===== src/rtl/char_fifo_if.sv =====
// Purpose : bundles the generator-side and reader-side signals of char_fifo.
// Latency : none, this file holds only wiring.
// Backpressure: n_cs paces the generator; n_rd pulls bytes out; n_ef/level report occupancy.
//
// Signals (fifo view = slave modport):
//   din   in   8     byte from the character generator
//   n_wr  in   1     generator write strobe, active low
//   n_cs  out  1     grant to generator, active low (low = generator may advance)
//   dout  out  8     registered read data
//   n_rd  in   1     read request, active low
//   n_ef  out  1     empty flag, active low (low = empty)
//   level out  AW+1  number of stored bytes
interface char_fifo_if #(
    parameter int AW = 4
);
    logic [7:0]  din;
    logic        n_wr;
    logic        n_cs;
    logic [7:0]  dout;
    logic        n_rd;
    logic        n_ef;
    logic [AW:0] level;

    // Driven by the generator / reader side.
    modport master (
        output din, n_wr, n_rd,
        input  n_cs, dout, n_ef, level
    );

    // Seen by the buffer itself.
    modport slave (
        input  din, n_wr, n_rd,
        output n_cs, dout, n_ef, level
    );
endinterface


===== src/rtl/char_fifo.sv =====
// Purpose : byte buffer behind the character generator; grants each advance, stores fresh bytes in order.
// Latency : grant in cycle t -> byte stored at edge t+2; read sampled at edge e -> dout valid after e.
// Backpressure: n_cs rises combinationally when stored + in-flight bytes reach DEPTH; empty reads are ignored.
//
// Ports:
//   clk        in   clock, rising edge
//   n_rst      in   asynchronous active-low reset
//   bus        char_fifo_if.slave (din, n_wr, n_cs, dout, n_rd, n_ef, level)
//   underflow  out  sticky read-while-empty flag, present only with CHAR_FIFO_UNDERFLOW_EN defined
//
// Optional feature macro: CHAR_FIFO_UNDERFLOW_EN
// DEPTH must be a power of two (minimum 4) and AW must equal log2(DEPTH).
module char_fifo #(
    parameter int DEPTH = 16,
    parameter int AW    = 4
) (
    input  logic       clk,
    input  logic       n_rst,
`ifdef CHAR_FIFO_UNDERFLOW_EN
    output logic       underflow,
`endif
    char_fifo_if.slave bus
);

    localparam logic [AW+1:0] DEPTH_C = (AW+2)'(DEPTH);

    logic [7:0]    mem_q [DEPTH];
    logic [AW-1:0] wr_ptr_q, wr_ptr_d;
    logic [AW-1:0] rd_ptr_q, rd_ptr_d;
    logic [AW:0]   count_q,  count_d;
    logic          grant_q,  grant_d;
    logic [7:0]    dout_q,   dout_d;
    logic          wr_en;
    logic          rd_en;
    logic [AW+1:0] committed;
    logic          n_cs;

    // A granted advance lands in din one cycle later, so an outstanding grant
    // already owns a slot. Counting it keeps the array from ever overflowing.
    assign committed = {1'b0, count_q} + {{(AW+1){1'b0}}, grant_q};
    assign n_cs      = ~(committed < DEPTH_C);

    // The generator keeps n_wr low forever; only the cycle after a grant
    // carries a new byte, every other strobed cycle is a stale repeat.
    assign wr_en = grant_q & ~bus.n_wr;
    // An empty read is dropped, including when a write lands on the same edge.
    assign rd_en = ~bus.n_rd & (count_q != '0);

    always_comb begin
        wr_ptr_d = wr_ptr_q;
        rd_ptr_d = rd_ptr_q;
        count_d  = count_q;
        dout_d   = dout_q;
        grant_d  = ~n_cs;

        if (wr_en) begin
            wr_ptr_d = wr_ptr_q + AW'(1);
        end
        if (rd_en) begin
            rd_ptr_d = rd_ptr_q + AW'(1);
            dout_d   = mem_q[rd_ptr_q];
        end

        case ({wr_en, rd_en})
            2'b10:   count_d = count_q + (AW+1)'(1);
            2'b01:   count_d = count_q - (AW+1)'(1);
            default: count_d = count_q;
        endcase
    end

    always_ff @(posedge clk or negedge n_rst) begin
        if (!n_rst) begin
            wr_ptr_q <= '0;
            rd_ptr_q <= '0;
            count_q  <= '0;
            grant_q  <= 1'b0;
            dout_q   <= 8'h00;
        end else begin
            wr_ptr_q <= wr_ptr_d;
            rd_ptr_q <= rd_ptr_d;
            count_q  <= count_d;
            grant_q  <= grant_d;
            dout_q   <= dout_d;
        end
    end

    // Storage needs no reset: the pointers and count define what is valid.
    always_ff @(posedge clk) begin
        if (wr_en) begin
            mem_q[wr_ptr_q] <= bus.din;
        end
    end

`ifdef CHAR_FIFO_UNDERFLOW_EN
    logic underflow_q, underflow_d;

    assign underflow_d = underflow_q | (~bus.n_rd & (count_q == '0));

    always_ff @(posedge clk or negedge n_rst) begin
        if (!n_rst) begin
            underflow_q <= 1'b0;
        end else begin
            underflow_q <= underflow_d;
        end
    end

    assign underflow = underflow_q;
`endif

    assign bus.n_cs  = n_cs;
    assign bus.dout  = dout_q;
    assign bus.n_ef  = (count_q != '0);
    assign bus.level = count_q;

endmodule


===== src/flat_wrapper.sv =====
// flat-port wrapper written by rule: the top's interface ports become plain ports
module char_fifo_flat 
#(
    parameter int DEPTH = 16,
    parameter int AW    = 4
)
  (clk, n_rst, bus_din, bus_n_wr, bus_n_rd, bus_n_cs, bus_dout, bus_n_ef, bus_level);
  char_fifo_if #(.AW(AW)) bus_i ();
  input  logic clk;
  input  logic n_rst;
  input wire logic [$bits(bus_i.din)-1:0] bus_din;
  input wire logic [$bits(bus_i.n_wr)-1:0] bus_n_wr;
  input wire logic [$bits(bus_i.n_rd)-1:0] bus_n_rd;
  output wire logic [$bits(bus_i.n_cs)-1:0] bus_n_cs;
  output wire logic [$bits(bus_i.dout)-1:0] bus_dout;
  output wire logic [$bits(bus_i.n_ef)-1:0] bus_n_ef;
  output wire logic [$bits(bus_i.level)-1:0] bus_level;
  assign bus_i.din = bus_din;
  assign bus_i.n_wr = bus_n_wr;
  assign bus_i.n_rd = bus_n_rd;
  assign bus_n_cs = bus_i.n_cs;
  assign bus_dout = bus_i.dout;
  assign bus_n_ef = bus_i.n_ef;
  assign bus_level = bus_i.level;
  char_fifo #(.DEPTH(DEPTH), .AW(AW)) u_core (.clk(clk), .n_rst(n_rst), .bus(bus_i));
endmodule

===== config.mk =====
export PLATFORM = asap7
export DESIGN_NAME = char_fifo_flat
export DESIGN_NICKNAME = d
export VERILOG_FILES = /design/src/rtl/char_fifo_if.sv /design/src/rtl/char_fifo.sv /design/src/flat_wrapper.sv
export SDC_FILE = /design/constraint.sdc
export NUM_CORES = 1
export LEC_CHECK = 0
export ABC_AREA = 0
export BUFFER_PORTS_ARGS = -buffer_cell BUFx2_ASAP7_75t_R
export CELL_PAD_IN_SITES_DETAIL_PLACEMENT = 1
export CELL_PAD_IN_SITES_GLOBAL_PLACEMENT = 2
export CORE_MARGIN = 1
export CORE_UTILIZATION = 42
export CORNER = TC
export CTS_BUF_LIST = BUFx16f_ASAP7_75t_R
export CTS_CLUSTER_DIAMETER = 40
export DETAILED_ROUTE_END_ITERATION = 10
export PLACE_DENSITY_LB_ADDON = 0.05
export SLEW_MARGIN = 20
export SYNTH_ARGS = -nofsm -noshare
export SYNTH_HDL_FRONTEND = slang
export SYNTH_SLANG_ARGS = --single-unit

===== constraint.sdc =====
# times in ps, capacitances in fF
create_clock -name clk -period 380 [get_ports clk]
set_input_delay 19 -clock clk [delete_from_list [all_inputs] [get_ports clk]]
set_output_delay 19 -clock clk [all_outputs]
set_load 5 [all_outputs]

===== asap7_excerpts/config.mk =====
# Excerpt of asap7/config.mk
# A value set with ?= is a default, which the design's own settings replace.
export DONT_USE_CELLS          = *x1p*_ASAP7* *xp*_ASAP7*
export DONT_USE_CELLS          += SDF* ICG*
export MIN_ROUTING_LAYER       ?= M2
export MIN_CLK_ROUTING_LAYER   ?= M4
export MAX_ROUTING_LAYER       ?= M7

===== asap7_excerpts/tech.lef =====
# Excerpt of asap7/lef/asap7_tech_1x_201209.lef
LAYER M1
  TYPE ROUTING ;
  DIRECTION VERTICAL ;
  PITCH 0.036 ;
  WIDTH 0.018 ;
END M1
LAYER M2
  TYPE ROUTING ;
  DIRECTION HORIZONTAL ;
  WIDTH 0.018 ;
  PITCH 0.045 0.036 ;
END M2
LAYER M3
  TYPE ROUTING ;
  DIRECTION VERTICAL ;
  PITCH 0.036 ;
  WIDTH 0.018 ;
END M3
LAYER M4
  TYPE ROUTING ;
  DIRECTION HORIZONTAL ;
  PITCH 0.048 ;
  WIDTH 0.024 ;
END M4
LAYER M5
  TYPE ROUTING ;
  DIRECTION VERTICAL ;
  PITCH 0.048 ;
  WIDTH 0.024 ;
END M5
LAYER M6
  TYPE ROUTING ;
  DIRECTION HORIZONTAL ;
  PITCH 0.064 ;
  WIDTH 0.032 ;
END M6
LAYER M7
  TYPE ROUTING ;
  DIRECTION VERTICAL ;
  PITCH 0.064 ;
  WIDTH 0.032 ;
  TYPE ROUTING ;
  DIRECTION VERTICAL ;
END M7
# Excerpt of asap7/lef/asap7sc7p5t_28_R_1x_220121a.lef
SITE asap7sc7p5t
  CLASS CORE ;
  SIZE 0.054 BY 0.270 ;
END asap7sc7p5t

===== asap7_excerpts/setRC.tcl =====
# Excerpt of asap7/setRC.tcl
# Resistance in kohm and capacitance in fF, per um of wire. Final timing uses extracted values instead.
set_layer_rc -layer M2 -resistance 4.62311E-02 -capacitance 1.84542E-01
set_layer_rc -layer M3 -resistance 3.63251E-02 -capacitance 1.53955E-01
set_layer_rc -layer M4 -resistance 2.03083E-02 -capacitance 1.89434E-01
set_layer_rc -layer M5 -resistance 1.93005E-02 -capacitance 1.71593E-01
set_layer_rc -layer M6 -resistance 1.18619E-02 -capacitance 1.76146E-01
set_layer_rc -layer M7 -resistance 1.25311E-02 -capacitance 1.47030E-01
set_wire_rc -signal -resistance 3.23151E-02 -capacitance 1.73323E-01
set_wire_rc -clock -resistance 5.13971E-02 -capacitance 1.44549E-01

===== asap7_excerpts/cells.lib =====
/* An excerpt, not the whole library; the values are those that the flow read. Cells: for some kinds
   of gate, the type with the most total area after synthesis of run 1. It also covers part of the
   worst setup path after layout of run 1. Delay tables are given for some arcs of that path, cut to
   the rows and columns near its slews and loads. Where several tables fit an arc's edges, the
   slowest sets its delay; tables that set no delay on this path are left out. The other tables are
   samples, cut to their first index points. All files have the units and conditions of the first.
   Other cells, attributes and tables are omitted. */
/* asap7/lib/NLDM/asap7sc7p5t_AO_RVT_TT_nldm_211120.lib.gz */
library (asap7sc7p5t_AO_RVT_TT_nldm_211120) {
  delay_model : table_lookup;
  capacitive_load_unit (1,ff);
  leakage_power_unit : "1pW";
  time_unit : "1ps";
  voltage_unit : "1V";
  input_threshold_pct_fall : 50;
  input_threshold_pct_rise : 50;
  nom_temperature : 25;
  nom_voltage : 0.7;
  output_threshold_pct_fall : 50;
  output_threshold_pct_rise : 50;
  slew_lower_threshold_pct_fall : 10;
  slew_lower_threshold_pct_rise : 10;
  slew_upper_threshold_pct_fall : 90;
  slew_upper_threshold_pct_rise : 90;
  operating_conditions (PVT_0P7V_25C) {
    process : 1;
    temperature : 25;
    voltage : 0.7;
  }
  cell (AO21x1_ASAP7_75t_R) {
    area : 0.08748;
    leakage_power () {
      value : 121.333;
    }
    pin (Y) {
      direction : output;
      function : "(A1 * A2) + (B)";
    }
    pin (A1) {
      direction : input;
      capacitance : 0.556025;
      rise_capacitance : 0.556025;
      fall_capacitance : 0.547479;
    }
    pin (A2) {
      direction : input;
      capacitance : 0.57002;
      rise_capacitance : 0.57002;
      fall_capacitance : 0.56961;
    }
    pin (B) {
      direction : input;
      capacitance : 0.570737;
      rise_capacitance : 0.56451;
      fall_capacitance : 0.570737;
    }
  }
}
/* asap7/lib/NLDM/asap7sc7p5t_OA_RVT_TT_nldm_211120.lib.gz */
library (asap7sc7p5t_OA_RVT_TT_nldm_211120) {
  cell (OA21x2_ASAP7_75t_R) {
    area : 0.10206;
    leakage_power () {
      value : 177.822;
    }
    pin (Y) {
      direction : output;
      function : "(A1 * B) + (A2 * B)";
    }
    pin (A1) {
      direction : input;
      capacitance : 0.554684;
      rise_capacitance : 0.547145;
      fall_capacitance : 0.554684;
    }
    pin (A2) {
      direction : input;
      capacitance : 0.584891;
      rise_capacitance : 0.583924;
      fall_capacitance : 0.584891;
    }
    pin (B) {
      direction : input;
      capacitance : 0.572654;
      rise_capacitance : 0.572654;
      fall_capacitance : 0.565111;
    }
  }
}
/* asap7/lib/NLDM/asap7sc7p5t_SEQ_RVT_TT_nldm_220123.lib */
library (asap7sc7p5t_SEQ_RVT_TT_nldm_220123) {
  lu_table_template (delay_template_7x7) {
    variable_1 : input_net_transition;
    variable_2 : total_output_net_capacitance;
  }
  power_lut_template (passive_power_template_7x1) {
    variable_1 : input_transition_time;
  }
  cell (DFFASRHQNx1_ASAP7_75t_R) {
    area : 0.37908;
    pin (QN) {
      direction : output;
      function : "IQN";
      timing () {
        related_pin : "CLK";
        timing_sense : non_unate;
        timing_type : rising_edge;
        cell_fall (delay_template_7x7) {
          index_1 ("10, 20, 40");
          index_2 ("1.44, 2.88, 5.76, 11.52");
          values ( \
            "59.8579, 68.9454, 82.3745, 103.994", \
            "63.2169, 72.3062, 85.7377, 107.359", \
            "68.8819, 77.9739, 91.4094, 113.046" \
          );
        }
      }
    }
    pin (CLK) {
      direction : input;
      capacitance : 0.462899;
      rise_capacitance : 0.462899;
      fall_capacitance : 0.461096;
    }
    pin (D) {
      direction : input;
      capacitance : 0.561679;
      rise_capacitance : 0.561679;
      fall_capacitance : 0.558755;
    }
    pin (RESETN) {
      direction : input;
      capacitance : 0.73979;
      rise_capacitance : 0.73979;
      fall_capacitance : 0.737324;
    }
    pin (SETN) {
      direction : input;
      capacitance : 1.07945;
      rise_capacitance : 1.07724;
      fall_capacitance : 1.07945;
    }
    ff (IQN,IQNN) {
      clear : "!SETN";
      clocked_on : "CLK";
      next_state : "!D";
      preset : "!RESETN";
    }
  }
  cell (DFFHQNx1_ASAP7_75t_R) {
    area : 0.2916;
    leakage_power () {
      value : 229.737;
    }
    pin (QN) {
      direction : output;
      function : "IQN";
    }
    pin (CLK) {
      direction : input;
      capacitance : 0.474736;
      rise_capacitance : 0.474467;
      fall_capacitance : 0.474736;
      internal_power () {
        when : "(!D * !QN)";
        fall_power (passive_power_template_7x1) {
          index_1 ("5, 10, 20");
          values ( \
            "0.573837, 0.570405, 0.564506" \
          );
        }
      }
    }
    pin (D) {
      direction : input;
      capacitance : 0.558822;
      rise_capacitance : 0.558822;
      fall_capacitance : 0.555706;
    }
    ff (IQN,IQNN) {
      clocked_on : "CLK";
      next_state : "!D";
    }
  }
}
/* asap7/lib/NLDM/asap7sc7p5t_SIMPLE_RVT_TT_nldm_211120.lib.gz */
library (asap7sc7p5t_SIMPLE_RVT_TT_nldm_211120) {
  lu_table_template (delay_template_7x7_x1) {
    variable_1 : input_net_transition;
    variable_2 : total_output_net_capacitance;
  }
  power_lut_template (power_template_7x7_x1) {
    variable_1 : input_transition_time;
    variable_2 : total_output_net_capacitance;
  }
  cell (AND2x2_ASAP7_75t_R) {
    area : 0.08748;
    leakage_power () {
      value : 149.786;
    }
    pin (Y) {
      direction : output;
      function : "(A * B)";
    }
    pin (A) {
      direction : input;
      capacitance : 0.483326;
      rise_capacitance : 0.483326;
      fall_capacitance : 0.470103;
    }
    pin (B) {
      direction : input;
      capacitance : 0.526322;
      rise_capacitance : 0.526025;
      fall_capacitance : 0.526322;
    }
  }
  cell (AND5x1_ASAP7_75t_R) {
    area : 0.11664;
    pin (Y) {
      direction : output;
      function : "(A * B * C * D * E)";
      timing () {
        related_pin : "B";
        timing_sense : positive_unate;
        timing_type : combinational;
        cell_fall (delay_template_7x7_x1) {
          index_1 ("20, 40, 80");
          index_2 ("5.76, 11.52");
          values ( \
            "41.7336, 60.4992", \
            "48.345, 67.0876", \
            "57.7204, 76.5729" \
          );
        }
      }
    }
    pin (A) {
      direction : input;
      capacitance : 0.515454;
      rise_capacitance : 0.513543;
      fall_capacitance : 0.515454;
    }
    pin (B) {
      direction : input;
      capacitance : 0.467662;
      rise_capacitance : 0.467662;
      fall_capacitance : 0.45698;
    }
    pin (C) {
      direction : input;
      capacitance : 0.466734;
      rise_capacitance : 0.466734;
      fall_capacitance : 0.454886;
    }
    pin (D) {
      direction : input;
      capacitance : 0.468173;
      rise_capacitance : 0.468173;
      fall_capacitance : 0.455267;
    }
    pin (E) {
      direction : input;
      capacitance : 0.505024;
      rise_capacitance : 0.505024;
      fall_capacitance : 0.491115;
    }
  }
  cell (NAND2x1_ASAP7_75t_R) {
    area : 0.08748;
    leakage_power () {
      value : 91.2355;
    }
    pin (Y) {
      direction : output;
      function : "(!A) + (!B)";
      internal_power () {
        related_pin : "B";
        rise_power (power_template_7x7_x1) {
          index_1 ("5, 10");
          index_2 ("0.72, 1.44, 2.88");
          values ( \
            "0.193895, 0.201608, 0.207855", \
            "0.186267, 0.19231, 0.1993" \
          );
        }
      }
    }
    pin (A) {
      direction : input;
      capacitance : 0.990183;
      rise_capacitance : 0.990183;
      fall_capacitance : 0.953971;
    }
    pin (B) {
      direction : input;
      capacitance : 0.990331;
      rise_capacitance : 0.988843;
      fall_capacitance : 0.990331;
    }
  }
  cell (NOR2x1_ASAP7_75t_R) {
    area : 0.08748;
    pin (Y) {
      direction : output;
      function : "(!A * !B)";
      timing () {
        related_pin : "A";
        timing_sense : negative_unate;
        timing_type : combinational;
        cell_rise (delay_template_7x7_x1) {
          index_1 ("10, 20, 40");
          index_2 ("2.88, 5.76, 11.52");
          values ( \
            "19.6124, 30.8605, 53.2708", \
            "22.4117, 33.688, 56.1423", \
            "27.3509, 39.1046, 61.6119" \
          );
        }
      }
    }
    pin (A) {
      direction : input;
      capacitance : 1.00136;
      rise_capacitance : 0.963743;
      fall_capacitance : 1.00136;
    }
    pin (B) {
      direction : input;
      capacitance : 1.01718;
      rise_capacitance : 1.01718;
      fall_capacitance : 1.01471;
    }
  }
  cell (OR4x1_ASAP7_75t_R) {
    area : 0.10206;
    pin (Y) {
      direction : output;
      function : "(A) + (B) + (C) + (D)";
      timing () {
        related_pin : "C";
        timing_sense : positive_unate;
        timing_type : combinational;
        cell_fall (delay_template_7x7_x1) {
          index_1 ("20, 40, 80");
          index_2 ("0.72, 1.44");
          values ( \
            "39.0437, 43.1296", \
            "42.902, 46.9748", \
            "48.9047, 53.1594" \
          );
        }
      }
    }
    pin (A) {
      direction : input;
      capacitance : 0.596175;
      rise_capacitance : 0.596175;
      fall_capacitance : 0.592498;
    }
    pin (B) {
      direction : input;
      capacitance : 0.551855;
      rise_capacitance : 0.541074;
      fall_capacitance : 0.551855;
    }
    pin (C) {
      direction : input;
      capacitance : 0.547777;
      rise_capacitance : 0.537029;
      fall_capacitance : 0.547777;
    }
    pin (D) {
      direction : input;
      capacitance : 0.567232;
      rise_capacitance : 0.554792;
      fall_capacitance : 0.567232;
    }
  }
  cell (XNOR2x2_ASAP7_75t_R) {
    area : 0.16038;
    pin (Y) {
      direction : output;
      function : "(A * B) + (!A * !B)";
      timing () {
        related_pin : "B";
        timing_sense : negative_unate;
        timing_type : combinational;
        when : "!A";
        cell_rise (delay_template_7x7_x1) {
          index_1 ("5, 10, 20");
          index_2 ("1.44, 2.88");
          values ( \
            "28.2009, 31.5034", \
            "29.7374, 33.0178", \
            "32.7222, 36.0274" \
          );
        }
      }
    }
    pin (A) {
      direction : input;
      capacitance : 0.972655;
      rise_capacitance : 0.968393;
      fall_capacitance : 0.972655;
    }
    pin (B) {
      direction : input;
      capacitance : 0.940348;
      rise_capacitance : 0.940348;
      fall_capacitance : 0.83577;
    }
  }
}

# Word-level counts from Yosys, hierarchy flattened

Memory sizes are Yosys's and may differ from the RTL's. A register that Yosys moved wholly into a read port is not among the register bits.
Index checks and enable logic that the tools add are counted.

Flip-flop bits (word level): 14
RAM bits: 128
Input port bits: 12
Memories: 1

Add/sub/neg operators: 5
$lt $le $gt $ge: 1
Equal/unequal tests: 2
Mux-type cells: 3
Bitwise operators: 5
Reduce and logical (&&, ||, !) cells: 3

Memories:

| name         | words | width | rd ports | clocked after Yosys merged registers in | wr ports | line            | RTL |
|---|---|---|---|---|---|---|---|
| u_core.mem_q | 16    | 8     | 1        | 1                                       | 1        | char_fifo.sv:27 | `logic [7:0] mem_q [DEPTH];` |

Operators with widths:

| operator                                                             | count |
|---|---|
| 5-bit case mux with 2 select lines                                   | 1 |
| 4-bit by 1-bit adder with 4-bit output, second input constant        | 2 |
| 5-bit by 1-bit adder with 6-bit output                               | 1 |
| 6-bit by 5-bit < comparator with 1-bit output, second input constant | 1 |
| 5-bit by 1-bit adder with 5-bit output, second input constant        | 1 |
| 5-bit nonzero test                                                   | 1 |
| 5-bit by 1-bit subtractor with 5-bit output, second input constant   | 1 |
| 1-bit inverter                                                       | 3 |
| 1-bit AND                                                            | 2 |
| 2-bit by 1-bit == test with 1-bit output, second input constant      | 1 |
| 2-bit == test, second input constant                                 | 1 |
| 1-bit 2-to-1 mux                                                     | 2 |
| 2-bit nonzero test                                                   | 1 |
| 1-bit logical NOT                                                    | 1 |

# Depth between registers and ports, before layout

Gate-level depths: netlist of run 1.

Word-level depth: 4
Gate-level depth with buffers: 9
Mapped depth without buffers: 9

# Least setup slack after synthesis of run 1

No wires, ideal clock.

Kind: reg2reg
Start: register u_core.count_q[4] (netlist: u_core.bus.level[4])
End: register u_core.count_q[3] (netlist: u_core.bus.level[3])
Arrival time: 321.9 ps
Setup slack: 39.1 ps
Stages on the path, launching flop included: 10
Buffers on the path: 0
Clock period less this slack: 340.9 ps
Cell sequence: DFFASRHQNx1 > AND5x1 > OR2x2 > NOR2x1 > FAx1 > INVx1 > FAx1 > OR4x1 > OA21x2 > XNOR2x2

Cells in the longest elaborated chain, start to end: 4
Elaborated cells between the ends (all ways): 6

RTL lines:

| item                                                                      | line            | RTL |
|---|---|---|
| start: declaration                                                        | char_fifo.sv:30 | `logic [AW:0] count_q, count_d;` |
| start signal: assignment                                                  | char_fifo.sv:81 | `count_q <= count_d;` |
| 5-bit nonzero test (*)                                                    | char_fifo.sv:47 | `assign rd_en = ~bus.n_rd & (count_q != '0);` |
| 1-bit AND (*)                                                             | char_fifo.sv:47 |  |
| 2-bit by 1-bit == test with 1-bit output or 2-bit == test (tied branches) | char_fifo.sv:64 | `case ({wr_en, rd_en})` |
| 5-bit case mux with 2 select lines or 2-bit nonzero test (tied branches)  | --              |  |

Every way passes the cells marked *; elsewhere a longest branch is shown, timed or not.
A chain may end at the register's enable or synchronous reset.

# Final worst setup path of run 1

Start: register u_core.count_q[0] (netlist: u_core.bus.level[0])
End: register u_core.count_q[3] (netlist: u_core.bus.level[3])

Cells in the longest elaborated chain, start to end: 4
Elaborated cells between the ends (all ways): 8

RTL lines:

| item |
|---|
| branches (longest 4 deep; another with 5-bit by 1-bit subtractor with 5-bit output) |

Several ways; the timed one is not identified.

# The excerpt's cells in the synthesized netlist of run 1

Cells by type:

| cell                          | count | area (µm²) |
|---|---|---|
| DFFHQNx1                      | 128   | 37.325 |
| NAND2x1                       | 119   | 10.410 |
| OA21x2                        | 85    | 8.675 |
| DFFASRHQNx1                   | 22    | 8.340 |
| AO21x1                        | 88    | 7.698 |
| AND2x2                        | 39    | 3.412 |
| NOR2x1                        | 38    | 3.324 |
| XNOR2x2                       | 10    | 1.604 |
| OR4x1                         | 6     | 0.612 |
| AND5x1                        | 2     | 0.233 |
| types not in the excerpt (24) | 222   | 21.360 |
| all cells                     | 759   | 102.993 |

# Slew, load and delay along the final worst setup path of run 1

With extracted wires. A load is pins plus wire; the timer also models wire resistance, so a delay can differ from the table's value at that load.

Kind: reg2reg
Clock arrival at the launching flip-flop: 58.4 ps

Arc by arc:

| cell        | timing arc | edge in and out | input wire delay (ps) | slew at the input (ps) | fanout | load capacitance (fF) | arc delay (ps) | output arrival (ps) |
|---|---|---|---|---|---|---|---|---|
| DFFASRHQNx1 | CLK to QN  | rise to fall    | 0.0                   | 12.1                   | 4      | 3.03                  | 70.2           | 128.7 |
| AND5x1      | B to Y     | fall to fall    | 0.4                   | 39.6                   | 3      | 2.49                  | 37.5           | 166.5 |
| OR2x2       | B to Y     | fall to fall    | 0.2                   | 21.6                   | 2      | 1.92                  | 28.9           | 195.6 |
| NOR2x1      | A to Y     | fall to rise    | 0.1                   | 13.0                   | 3      | 4.45                  | 26.4           | 222.1 |
| FAx1        | CI to CON  | rise to fall    | 0.2                   | 47.1                   | 2      | 1.66                  | 32.6           | 255.0 |
| INVx1       | A to Y     | fall to rise    | 0.1                   | 39.4                   | 2      | 2.46                  | 25.7           | 280.8 |
| FAx1        | CI to CON  | rise to fall    | 0.2                   | 31.1                   | 2      | 1.72                  | 28.4           | 309.5 |
| OR4x1       | C to Y     | fall to fall    | 0.1                   | 39.6                   | 1      | 0.66                  | 42.5           | 352.0 |
| OA21x2      | B to Y     | fall to fall    | 0.0                   | 13.9                   | 1      | 0.91                  | 19.0           | 371.1 |
| XNOR2x2     | B to Y     | fall to rise    | 0.1                   | 9.8                    | 1      | 0.81                  | 28.2           | 399.4 |

Arrival time: 399.5 ps
Required time: 421.9 ps
Setup slack: 22.4 ps

==> impl_metrics.py, run 1 <==
metrics = {
    "global_routing": {
        "grt_use_m2_pct": 21.7,
        "grt_pass1_vias": 6304,
        "busiest_layer": "M2",
        "m3_usage_pct": 18.5,
        "grt_max_degree": 59,
        "grt_pass1_wl_um": 3430,
        "grt_use_m4_pct": 2.06,
        "grt-ovfl-total": 0,
        "grt_use_total_pct": 8.99,
    },
    "pwr": {
        "p_leak_nw": 94.4,
        "power_density_mw_per_mm2": 24500,
        "comb_power_share_pct": 39.9,
        "p_sw_uw": 905,
        "p_clk_share_pct": 21.9,
        "ir_drop_uv": 7440,
        "internal_power_mw": 1.85,
        "swShare_pct": 32.8,
        "seqPwrFrac_pct": 38.2,
    },
    "finish": {
        "nets": 806,
        "antenna_cells": 0,
        "regArea_sq_um": 45.7,
        "final_cell_area_sq_um": 113,
        "area_growth_pct": 9.44,
        "utilization_pct": 46.9,
        "final_cell_mix": "DFFHQNx1 (128), NAND2x1 (119), AO21x1 (88)",
        "n_fill_cell": 1466,
        "drive_gt1_share_pct": 32.0,
        "multi_input_area_sq_um": 48.6,
        "mostFrequentLayoutCell": "DFFHQNx1",
    },
    "synth": {
        "yosysUniqueCellTypes": 34,
        "syn_area_per_cell_sq_um": 0.136,
        "synthFlopType": "DFFHQNx1",
        "async_reset_ff_share_pct": 14.7,
        "syn_inst": 759,
        "synth_area_sq_um": 103,
        "yosysWarnings": 1,
        "synth-seq-cells": 150,
        "synth-seq-area-share_pct": 44.3,
    },
    "setup_path": {
        "worst_setup_path_end_kind": "register",
        "crit_slowest_cell": "DFFASRHQNx1",
        "crit-reg2reg-launch": "u_core.bus.level[0]$_DFFE_PN0P_",
        "reg2reg_slack_ps": 22,
        "path_cells": "AND5x1 > OR2x2 > NOR2x1 > FAx1 > INVx1 > FAx1 > OR4x1 > OA21x2 > XNOR2x2",
        "cp_max_fo": 4,
        "worst_path_most_repeated_cell": "FAx1",
        "arrival_ps": 399,
        "required_ps": 422,
        "path_class": "reg2reg",
        "critPathLaunchType": "register",
        "critical-path-max-stage-delay_ps": 70,
        "worstSetupStartpoint": "u_core.bus.level[0]$_DFFE_PN0P_",
    },
    "timing": {
        "min_period_over_period_pct": 94.1,
        "rsz0062_at_grt": "no",
        "finalMaxSlewViolations": 0,
        "setup_viol": 0,
        "fin_worst_skew_ps": 9.30,
        "finalHoldViolCount": 0,
        "tightest_slew_ps": 147,
        "fmax_mhz": 2800,
        "setup_tns_ps": 0,
        "post-route-min-period_ps": 358,
        "max_slew_margin_pct": 54.2,
    },
    "clocking": {
        "cts_buffer_depth": 2,
        "cts_hold_buffers": 2,
        "cts_buffers": 17,
        "cts_tree": "done",
        "clkLatencyLatePin_ps": 62,
        "cts_setup_buffers": 0,
        "htreeDepth": 4,
        "path_clk_slew_ps": 16,
        "cts_root_buffer": "BUFx16f",
        "clock-sinks": 150,
        "post_cts_resized": 0,
    },
    "route": {
        "postRouteAntennaNets": 0,
        "vias": 6572,
        "vias_per_cell": 7.15,
        "routed_wl_um": 2220,
        "routedWlPerCell_um": 2.42,
        "first_iter_violations": 80,
        "dr.pass1.iters": 3,
        "drc": 0,
    },
    "die": {
        "ios": 27,
        "initial_core_util_pct": 42.9,
        "num_rows": 57,
        "die_x_um": 17.7,
        "die_y_um": 17.7,
        "coreArea_sq_um": 240,
        "fp.dieArea_sq_um": 312,
    },
    "place": {
        "hpwl_um": 1480,
        "placed_area_sq_um": 105,
        "place_congestion": 0.553,
        "portBuffers": 26,
    },
    "run": {
        "cap_violations": 0,
    },
    "min_path": {
        "hold_path_class": "in2reg",
        "min-delay-start": "bus_din[3]",
    },
    "run_status": {
        "outcome": "completed",
    },
}
cell usage after synthesis, types with 2 or more instances:
cell type / n / area share, %
AND2x2: 39 / 3.3
AND3x1: 20 / 1.7
AND4x1: 5 / 0.50
AND5x1: 2 / 0.23
AO21x1: 88 / 7.5
AO221x1: 11 / 1.6
AOI22x1: 8 / 1.1
BUFx12f: 5 / 1.3
BUFx2: 30 / 2.1
BUFx3: 13 / 1.1
BUFx6f: 11 / 1.6
DFFASRHQNx1: 22 / 8.1
DFFHQNx1: 128 / 36
FAx1: 2 / 0.40
INVx1: 53 / 2.3
NAND2x1: 119 / 10
NOR2x1: 38 / 3.2
OA211x2: 36 / 4.1
OA21x2: 85 / 8.4
OAI21x1: 4 / 0.45
OAI22x1: 3 / 0.42
OR3x1: 11 / 0.93
OR4x1: 6 / 0.59
XNOR2x2: 10 / 1.6
critical path: cells and delay by family, from the launching register on:
family / cells / cell delay, ps
and+or+nand+nor: 4 / 135
DFF: 1 / 70
adders and majority gates: 2 / 61
xor gates and xnor gates: 1 / 28
buffers and inverters: 1 / 26
AOI/OAI and AO/OA: 1 / 19
path summary, 6_finish.rpt:
check / end / cells after the start
worst min-delay path: u_core.mem_q[6][3]$_DFFE_PP_ / 2
worst max register to register: u_core.bus.level[3]$_DFFE_PN0P_ / 9
max in group asynchronous: u_core.wr_ptr_q[3]$_DFFE_PN0P_ / 3
worst min register to register: u_core.mem_q[12][3]$_DFFE_PP_ / 2
min in group asynchronous: u_core.bus.dout[5]$_DFFE_PN0P_ / 3
worst max-delay path: u_core.bus.level[3]$_DFFE_PN0P_ / 9
power groups by stage:
stage	Clock (mW)	Combinational, mW	Sequential [mW]
finish	0.603	1.10	1.06
global route	0.625	1.16	1.07
CTS	0.609	1.11	1.06
detailed placement	0	1.10	1.07
global placement	0	1.09	1.07
floorplan	0	0.994	1.05
layout make-up:
cell class	count	share of cell area, %
multi-input cells	494	43.1
flip-flops and latches	150	40.5
clock buffers	21	5.98
repair buffers	52	3.73
well taps	114	2.95
inverters	55	2.19
tie cells	22	0.854
clock inverters	11	0.698
routing by layer:
metal	share of wire (%)	wire, um
M7	0	0
M6	0	0
M5	1.2	26
M4	4.8	106
M3	50	1100
M2	45	988
cell families after synthesis:
group           after synthesis  synth area share (%)
xor+xnor                     10                  1.56
compound gates              235                  23.5
simple gates                247                  21.7
fa+ha+maj                     2                 0.396
flops                       150                  44.3
other cells                   1                0.0425
buf+inv                     114                  8.45
stage by stage:
stage                     cells  power, mW  hold WS [ps]  worst slack (ps)
after global placement      885       2.16          41.2              37.1
after CTS                   919       2.78          6.67              23.5
after floorplan             780       2.04         -2.16              39.1
final                       919       2.76          5.36              22.4
after detailed placement    885       2.17          41.1              26.0
after global routing        919       2.85          4.09              11.4
sequential cells by signal (all words and copies together) (netlist names):
register,cells
u_core.grant_q,1
u_core.mem_q,128
u_core.bus.level,5
u_core.bus.dout,8
u_core.rd_ptr_q,4
u_core.wr_ptr_q,4
Note: power is estimated with default switching activity, not from simulation.
==> inputs of run 2 (changes only) <==
--- a/config.mk
+++ b/config.mk
@@ -6,16 +6,17 @@
 export NUM_CORES = 1
 export LEC_CHECK = 0
 export ABC_AREA = 0
+export ABC_CLOCK_PERIOD_IN_PS = 380
 export BUFFER_PORTS_ARGS = -buffer_cell BUFx2_ASAP7_75t_R
 export CELL_PAD_IN_SITES_DETAIL_PLACEMENT = 1
 export CELL_PAD_IN_SITES_GLOBAL_PLACEMENT = 2
-export CORE_MARGIN = 1
 export CORE_UTILIZATION = 42
 export CORNER = TC
 export CTS_BUF_LIST = BUFx16f_ASAP7_75t_R
 export CTS_CLUSTER_DIAMETER = 40
 export DETAILED_ROUTE_END_ITERATION = 10
 export PLACE_DENSITY_LB_ADDON = 0.05
+export RECOVER_POWER = 50
 export SLEW_MARGIN = 20
 export SYNTH_ARGS = -nofsm -noshare
 export SYNTH_HDL_FRONTEND = slang
==> impl_metrics.py, run 2 (same netlist as run 1, synthesis figures left out) <==
metrics = {
    "run_status": {
        "outcome": "completed",
    },
    "clocking": {
        "path_clk_slew_ps": 16,
        "cts_root_buffer": "BUFx16f",
        "cts_tree": "done",
        "clkLatencyLatePin_ps": 62,
        "htreeDepth": 4,
        "cts_buffer_depth": 2,
        "cts_buffers": 17,
        "clock-sinks": 150,
    },
    "timing": {
        "setup_viol": 0,
        "min_period_over_period_pct": 94.5,
        "holdWs_ps": 4.45,
        "fin_worst_skew_ps": 9.49,
        "setup_tns_ps": 0,
        "finalMaxSlewViolations": 0,
        "rsz0062_at_grt": "no",
        "tightest_slew_ps": 147,
        "post-route-min-period_ps": 359,
        "fmax_mhz": 2790,
        "max_slew_margin_pct": 54.0,
        "finalHoldViolCount": 0,
    },
    "run": {
        "cap_violations": 0,
    },
    "finish": {
        "antenna_cells": 0,
        "area_growth_pct": 9.13,
        "drive_gt1_share_pct": 31.9,
        "mostFrequentLayoutCell": "DFFHQNx1",
        "regArea_sq_um": 45.7,
        "final_cell_mix": "DFFHQNx1 (128), NAND2x1 (119), AO21x1 (88)",
        "largest_reg_flops": 128,
        "multi_input_area_sq_um": 48.4,
        "nets": 806,
        "regMostFlops": "u_core.mem_q",
        "n_fill_cell": 1472,
    },
    "setup_path": {
        "worst_setup_path_end_kind": "register",
        "path_class": "reg2reg",
        "critPathLaunchType": "register",
        "ff2ff_path_depth": 9,
        "arrival_ps": 402,
        "required_ps": 423,
        "cp_max_fo": 4,
    },
    "die": {
        "fp.dieArea_sq_um": 312,
        "ios": 27,
        "initial_core_util_pct": 42.9,
        "coreArea_sq_um": 240,
        "die_x_um": 17.7,
        "die_y_um": 17.7,
        "num_rows": 57,
    },
    "pwr": {
        "ir_drop_uv": 7730,
        "p_sw_uw": 904,
        "swShare_pct": 32.8,
        "comb_power_share_pct": 39.8,
        "power_density_mw_per_mm2": 24500,
        "finalPower_mw": 2.76,
        "internal_power_mw": 1.85,
        "p_leak_nw": 93.5,
        "seqPwrFrac_pct": 38.3,
        "p_clk_share_pct": 21.9,
    },
    "place": {
        "portBuffers": 26,
        "place_congestion": 0.553,
        "hpwl_um": 1480,
    },
    "global_routing": {
        "grt_pass1_wl_um": 3430,
        "grt-ovfl-total": 0,
        "grt_pass1_vias": 6304,
        "grt_max_degree": 59,
        "grt_use_total_pct": 8.99,
    },
    "route": {
        "dr.pass1.iters": 4,
        "routedWlPerCell_um": 2.42,
        "vias": 6596,
        "routed_wl_um": 2220,
        "first_iter_violations": 83,
        "drc": 0,
        "vias_per_cell": 7.18,
        "postRouteAntennaNets": 0,
    },
    "min_path": {
        "min_path_cells": 2,
        "hold_path_class": "in2reg",
    },
}
[run 2: final timing paths]
check | from | end | slack, ps
worst max-delay path | u_core.bus.level[0]$_DFFE_PN0P_ | u_core.bus.level[3]$_DFFE_PN0P_ | 21
worst min-delay path | bus_din[3] | u_core.mem_q[6][3]$_DFFE_PP_ | 4
worst max register to register | u_core.bus.level[0]$_DFFE_PN0P_ | u_core.bus.level[3]$_DFFE_PN0P_ | 21
worst min register to register | u_core.mem_q[12][3]$_DFFE_PP_ | u_core.mem_q[12][3]$_DFFE_PP_ | 65
max in group asynchronous | n_rst | u_core.wr_ptr_q[3]$_DFFE_PN0P_ | 339
min in group asynchronous | n_rst | u_core.bus.dout[5]$_DFFE_PN0P_ | 6
[run 2: routing by layer]
metal  wire, um  vias up  share of wire (%)  GRT usage, %
M1            -     2579                  -             -
M2          983     3778                 44          21.7
M3         1110      210                 50          18.5
M4          105       29                4.7          2.06
M5           25        0                1.1          1.45
M6            0        0                  0             0
M7            0        -                  0             0
[run 2: area by class of cell]
cell class / instances / area share, %
multi-input combinational: 494 / 43.1
sequential: 150 / 40.6
clock buffer: 21 / 5.99
timing repair buffer: 52 / 3.61
tap: 114 / 2.96
inverter: 55 / 2.19
tie: 22 / 0.856
clock inverter: 11 / 0.700
[run 2: timing repair]
action                    in CTS  in global routing
resized for setup              0                  0
setup buffers                  0                  0
hold endpoints to repair      22                  0
hold buffers                   2                  0
[run 2: metrics by stage]
stage               cell area [sq um]  util (%)  instances  setup WS, ps
floorplan                         104         -        780          39.1
detailed placement                105      43.7        885          26.0
global placement                  105      43.7        885          37.1
finish                            112      46.8        919          21.0
CTS                               113      46.9        919          23.5
global route                      112      46.8        919          9.96
[run 2: power groups by stage]
stage / sequential, mW / combinational [mW] / clock (mW)
finish: 1.05 / 1.10 / 0.603
global route: 1.07 / 1.15 / 0.625
CTS: 1.06 / 1.11 / 0.609
detailed placement: 1.07 / 1.10 / 0
global placement: 1.07 / 1.09 / 0
floorplan: 1.05 / 0.994 / 0
[run 2: worst max-delay path, cell delays in order (launching register included)]
cell	delay, ps
DFFASRHQNx1	70
AND5x1	38
OR2x2	29
NOR2x1	26
FAx1	34
INVx1	26
FAx1	29
OR4x1	43
OA21x2	19
XNOR2x2	28
==> inputs of run 3 (changes only) <==
--- a/config.mk
+++ b/config.mk
@@ -8,9 +8,7 @@
 export ABC_AREA = 0
 export ABC_CLOCK_PERIOD_IN_PS = 380
 export BUFFER_PORTS_ARGS = -buffer_cell BUFx2_ASAP7_75t_R
-export CELL_PAD_IN_SITES_DETAIL_PLACEMENT = 1
-export CELL_PAD_IN_SITES_GLOBAL_PLACEMENT = 2
-export CORE_UTILIZATION = 42
+export CORE_UTILIZATION = 45
 export CORNER = TC
 export CTS_BUF_LIST = BUFx16f_ASAP7_75t_R
 export CTS_CLUSTER_DIAMETER = 40
==> impl_metrics.py, run 3 (same netlist as run 1, synthesis figures left out) <==
metrics = {
    "finish": {
        "area_growth_pct": 7.80,
        "largest_reg_flops": 128,
        "nets": 796,
        "drive_gt1_share_pct": 31.3,
        "mostFrequentLayoutCell": "DFFHQNx1",
        "antenna_cells": 0,
        "stdcell_count": 905,
        "final_cell_mix": "DFFHQNx1 (128), NAND2x1 (119), AO21x1 (88)",
        "regMostFlops": "u_core.mem_q",
        "regArea_sq_um": 45.7,
        "n_fill_cell": 1150,
        "multi_input_area_sq_um": 48.3,
        "utilization_pct": 49.6,
    },
    "setup_path": {
        "r2r-end": "u_core.bus.level[3]$_DFFE_PN0P_",
        "critPathLaunchType": "register",
        "ff2ff_path_depth": 9,
        "arrival_ps": 399,
        "crit-reg2reg-launch": "u_core.bus.level[3]$_DFFE_PN0P_",
        "path_class": "reg2reg",
        "cp_max_fo": 4,
        "required_ps": 422,
        "worst_setup_path_end_kind": "register",
        "reg2reg_slack_ps": 23,
    },
    "global_routing": {
        "grt_pass1_wl_um": 3260,
        "grt_pass1_vias": 6000,
        "grt_use_total_pct": 8.78,
        "grt_max_degree": 80,
        "grt-ovfl-total": 0,
    },
    "route": {
        "first_iter_violations": 115,
        "vias_per_cell": 7.29,
        "postRouteAntennaNets": 0,
        "drc": 0,
        "dr.pass1.iters": 3,
        "routed_wl_um": 2110,
        "vias": 6601,
        "routedWlPerCell_um": 2.33,
    },
    "die": {
        "die_x_um": 17.1,
        "fp.dieArea_sq_um": 293,
        "num_rows": 55,
        "coreArea_sq_um": 224,
        "initial_core_util_pct": 46.0,
        "ios": 27,
        "die_y_um": 17.1,
    },
    "clocking": {
        "cts_root_buffer": "BUFx16f",
        "cts_buffer_depth": 2,
        "cts_tree": "done",
        "path_clk_slew_ps": 12,
        "htreeDepth": 4,
        "post_cts_resized": 0,
        "cts_hold_buffers": 2,
        "clock-sinks": 150,
        "clkLatencyLatePin_ps": 60,
        "cts_buffers": 17,
        "cts_setup_buffers": 0,
    },
    "pwr": {
        "p_leak_nw": 91.6,
        "finalPower_mw": 2.71,
        "ir_drop_uv": 10700,
        "power_density_mw_per_mm2": 24400,
    },
    "timing": {
        "finalHoldViolCount": 0,
        "fmax_mhz": 2800,
        "rsz0062_at_grt": "no",
        "setup_viol": 0,
        "finalMaxSlewViolations": 0,
        "holdWs_ps": 4.48,
        "tightest_slew_ps": 168,
        "min_period_over_period_pct": 94.0,
        "post-route-min-period_ps": 357,
        "setup_tns_ps": 0,
        "fin_worst_skew_ps": 5.28,
        "max_slew_margin_pct": 47.6,
    },
    "place": {
        "dpl.cell_count": 871,
        "hpwl_um": 1340,
        "portBuffers": 26,
        "place_congestion": 0.543,
    },
    "run_status": {
        "outcome": "completed",
    },
    "run": {
        "cap_violations": 0,
    },
    "min_path": {
        "hold_path_class": "in2async",
    },
}
-- run 3: critical path, cell delays in order (launching register included) --
cell and delay, ps:
DFFASRHQNx1 68, AND5x1 40, OR2x2 29, NOR2x1 27
FAx1 32, INVx1 24, FAx1 28, OR4x1 43
OA21x2 19, XNOR2x2 28
-- run 3: metrics by stage --
stage	area (sq um)	setup WS, ps
detailed placement	104	28.3
floorplan	104	39.1
CTS	111	26.4
finish	111	22.9
global route	111	14.5
global placement	104	38.0
-- run 3: area by class of cell --
type                       count  share of cell area [%]
tap                          110                    2.89
inverter                      55                    2.22
tie                           22                   0.867
sequential                   150                    41.1
clock inverter                12                   0.762
timing repair buffer          42                    2.88
clock buffer                  20                    5.78
multi-input combinational    494                    43.5
-- run 3: worst max path at each step --
| stage | start | endpoint | slack (ps) |
|---|---|---|---|
| after global placement | u_core.bus.level[3]$_DFFE_PN0P_ | u_core.bus.level[3]$_DFFE_PN0P_ | 38 |
| after detailed placement | u_core.bus.level[3]$_DFFE_PN0P_ | u_core.bus.level[3]$_DFFE_PN0P_ | 28 |
| final | u_core.bus.level[3]$_DFFE_PN0P_ | u_core.bus.level[3]$_DFFE_PN0P_ | 23 |
| after CTS | u_core.bus.level[3]$_DFFE_PN0P_ | u_core.bus.level[3]$_DFFE_PN0P_ | 26 |
| after global routing | u_core.bus.level[0]$_DFFE_PN0P_ | u_core.bus.level[2]$_DFFE_PN0P_ | 15 |
| after floorplan | u_core.bus.level[4]$_DFFE_PN0P_ | u_core.bus.level[3]$_DFFE_PN0P_ | 39 |
-- run 3: layer usage --
metal | vias up | part of all wire [%] | wire, um | track usage [%]
M7 | - | 0 | 0 | 0
M2 | 3717 | 46 | 968 | 22.4
M6 | 0 | 0 | 0 | 0
M5 | 0 | 1.2 | 25 | 1.41
M1 | 2560 | - | - | -
M3 | 296 | 46 | 970 | 16.8
M4 | 28 | 6.7 | 141 | 2.32
-- run 3: power breakdown --
part	internal [mW]	switching (mW)	leakage (nW)
Clock	0.369	0.212	11.1
Sequential	0.892	0.173	32.8
Combinational	0.560	0.502	47.7
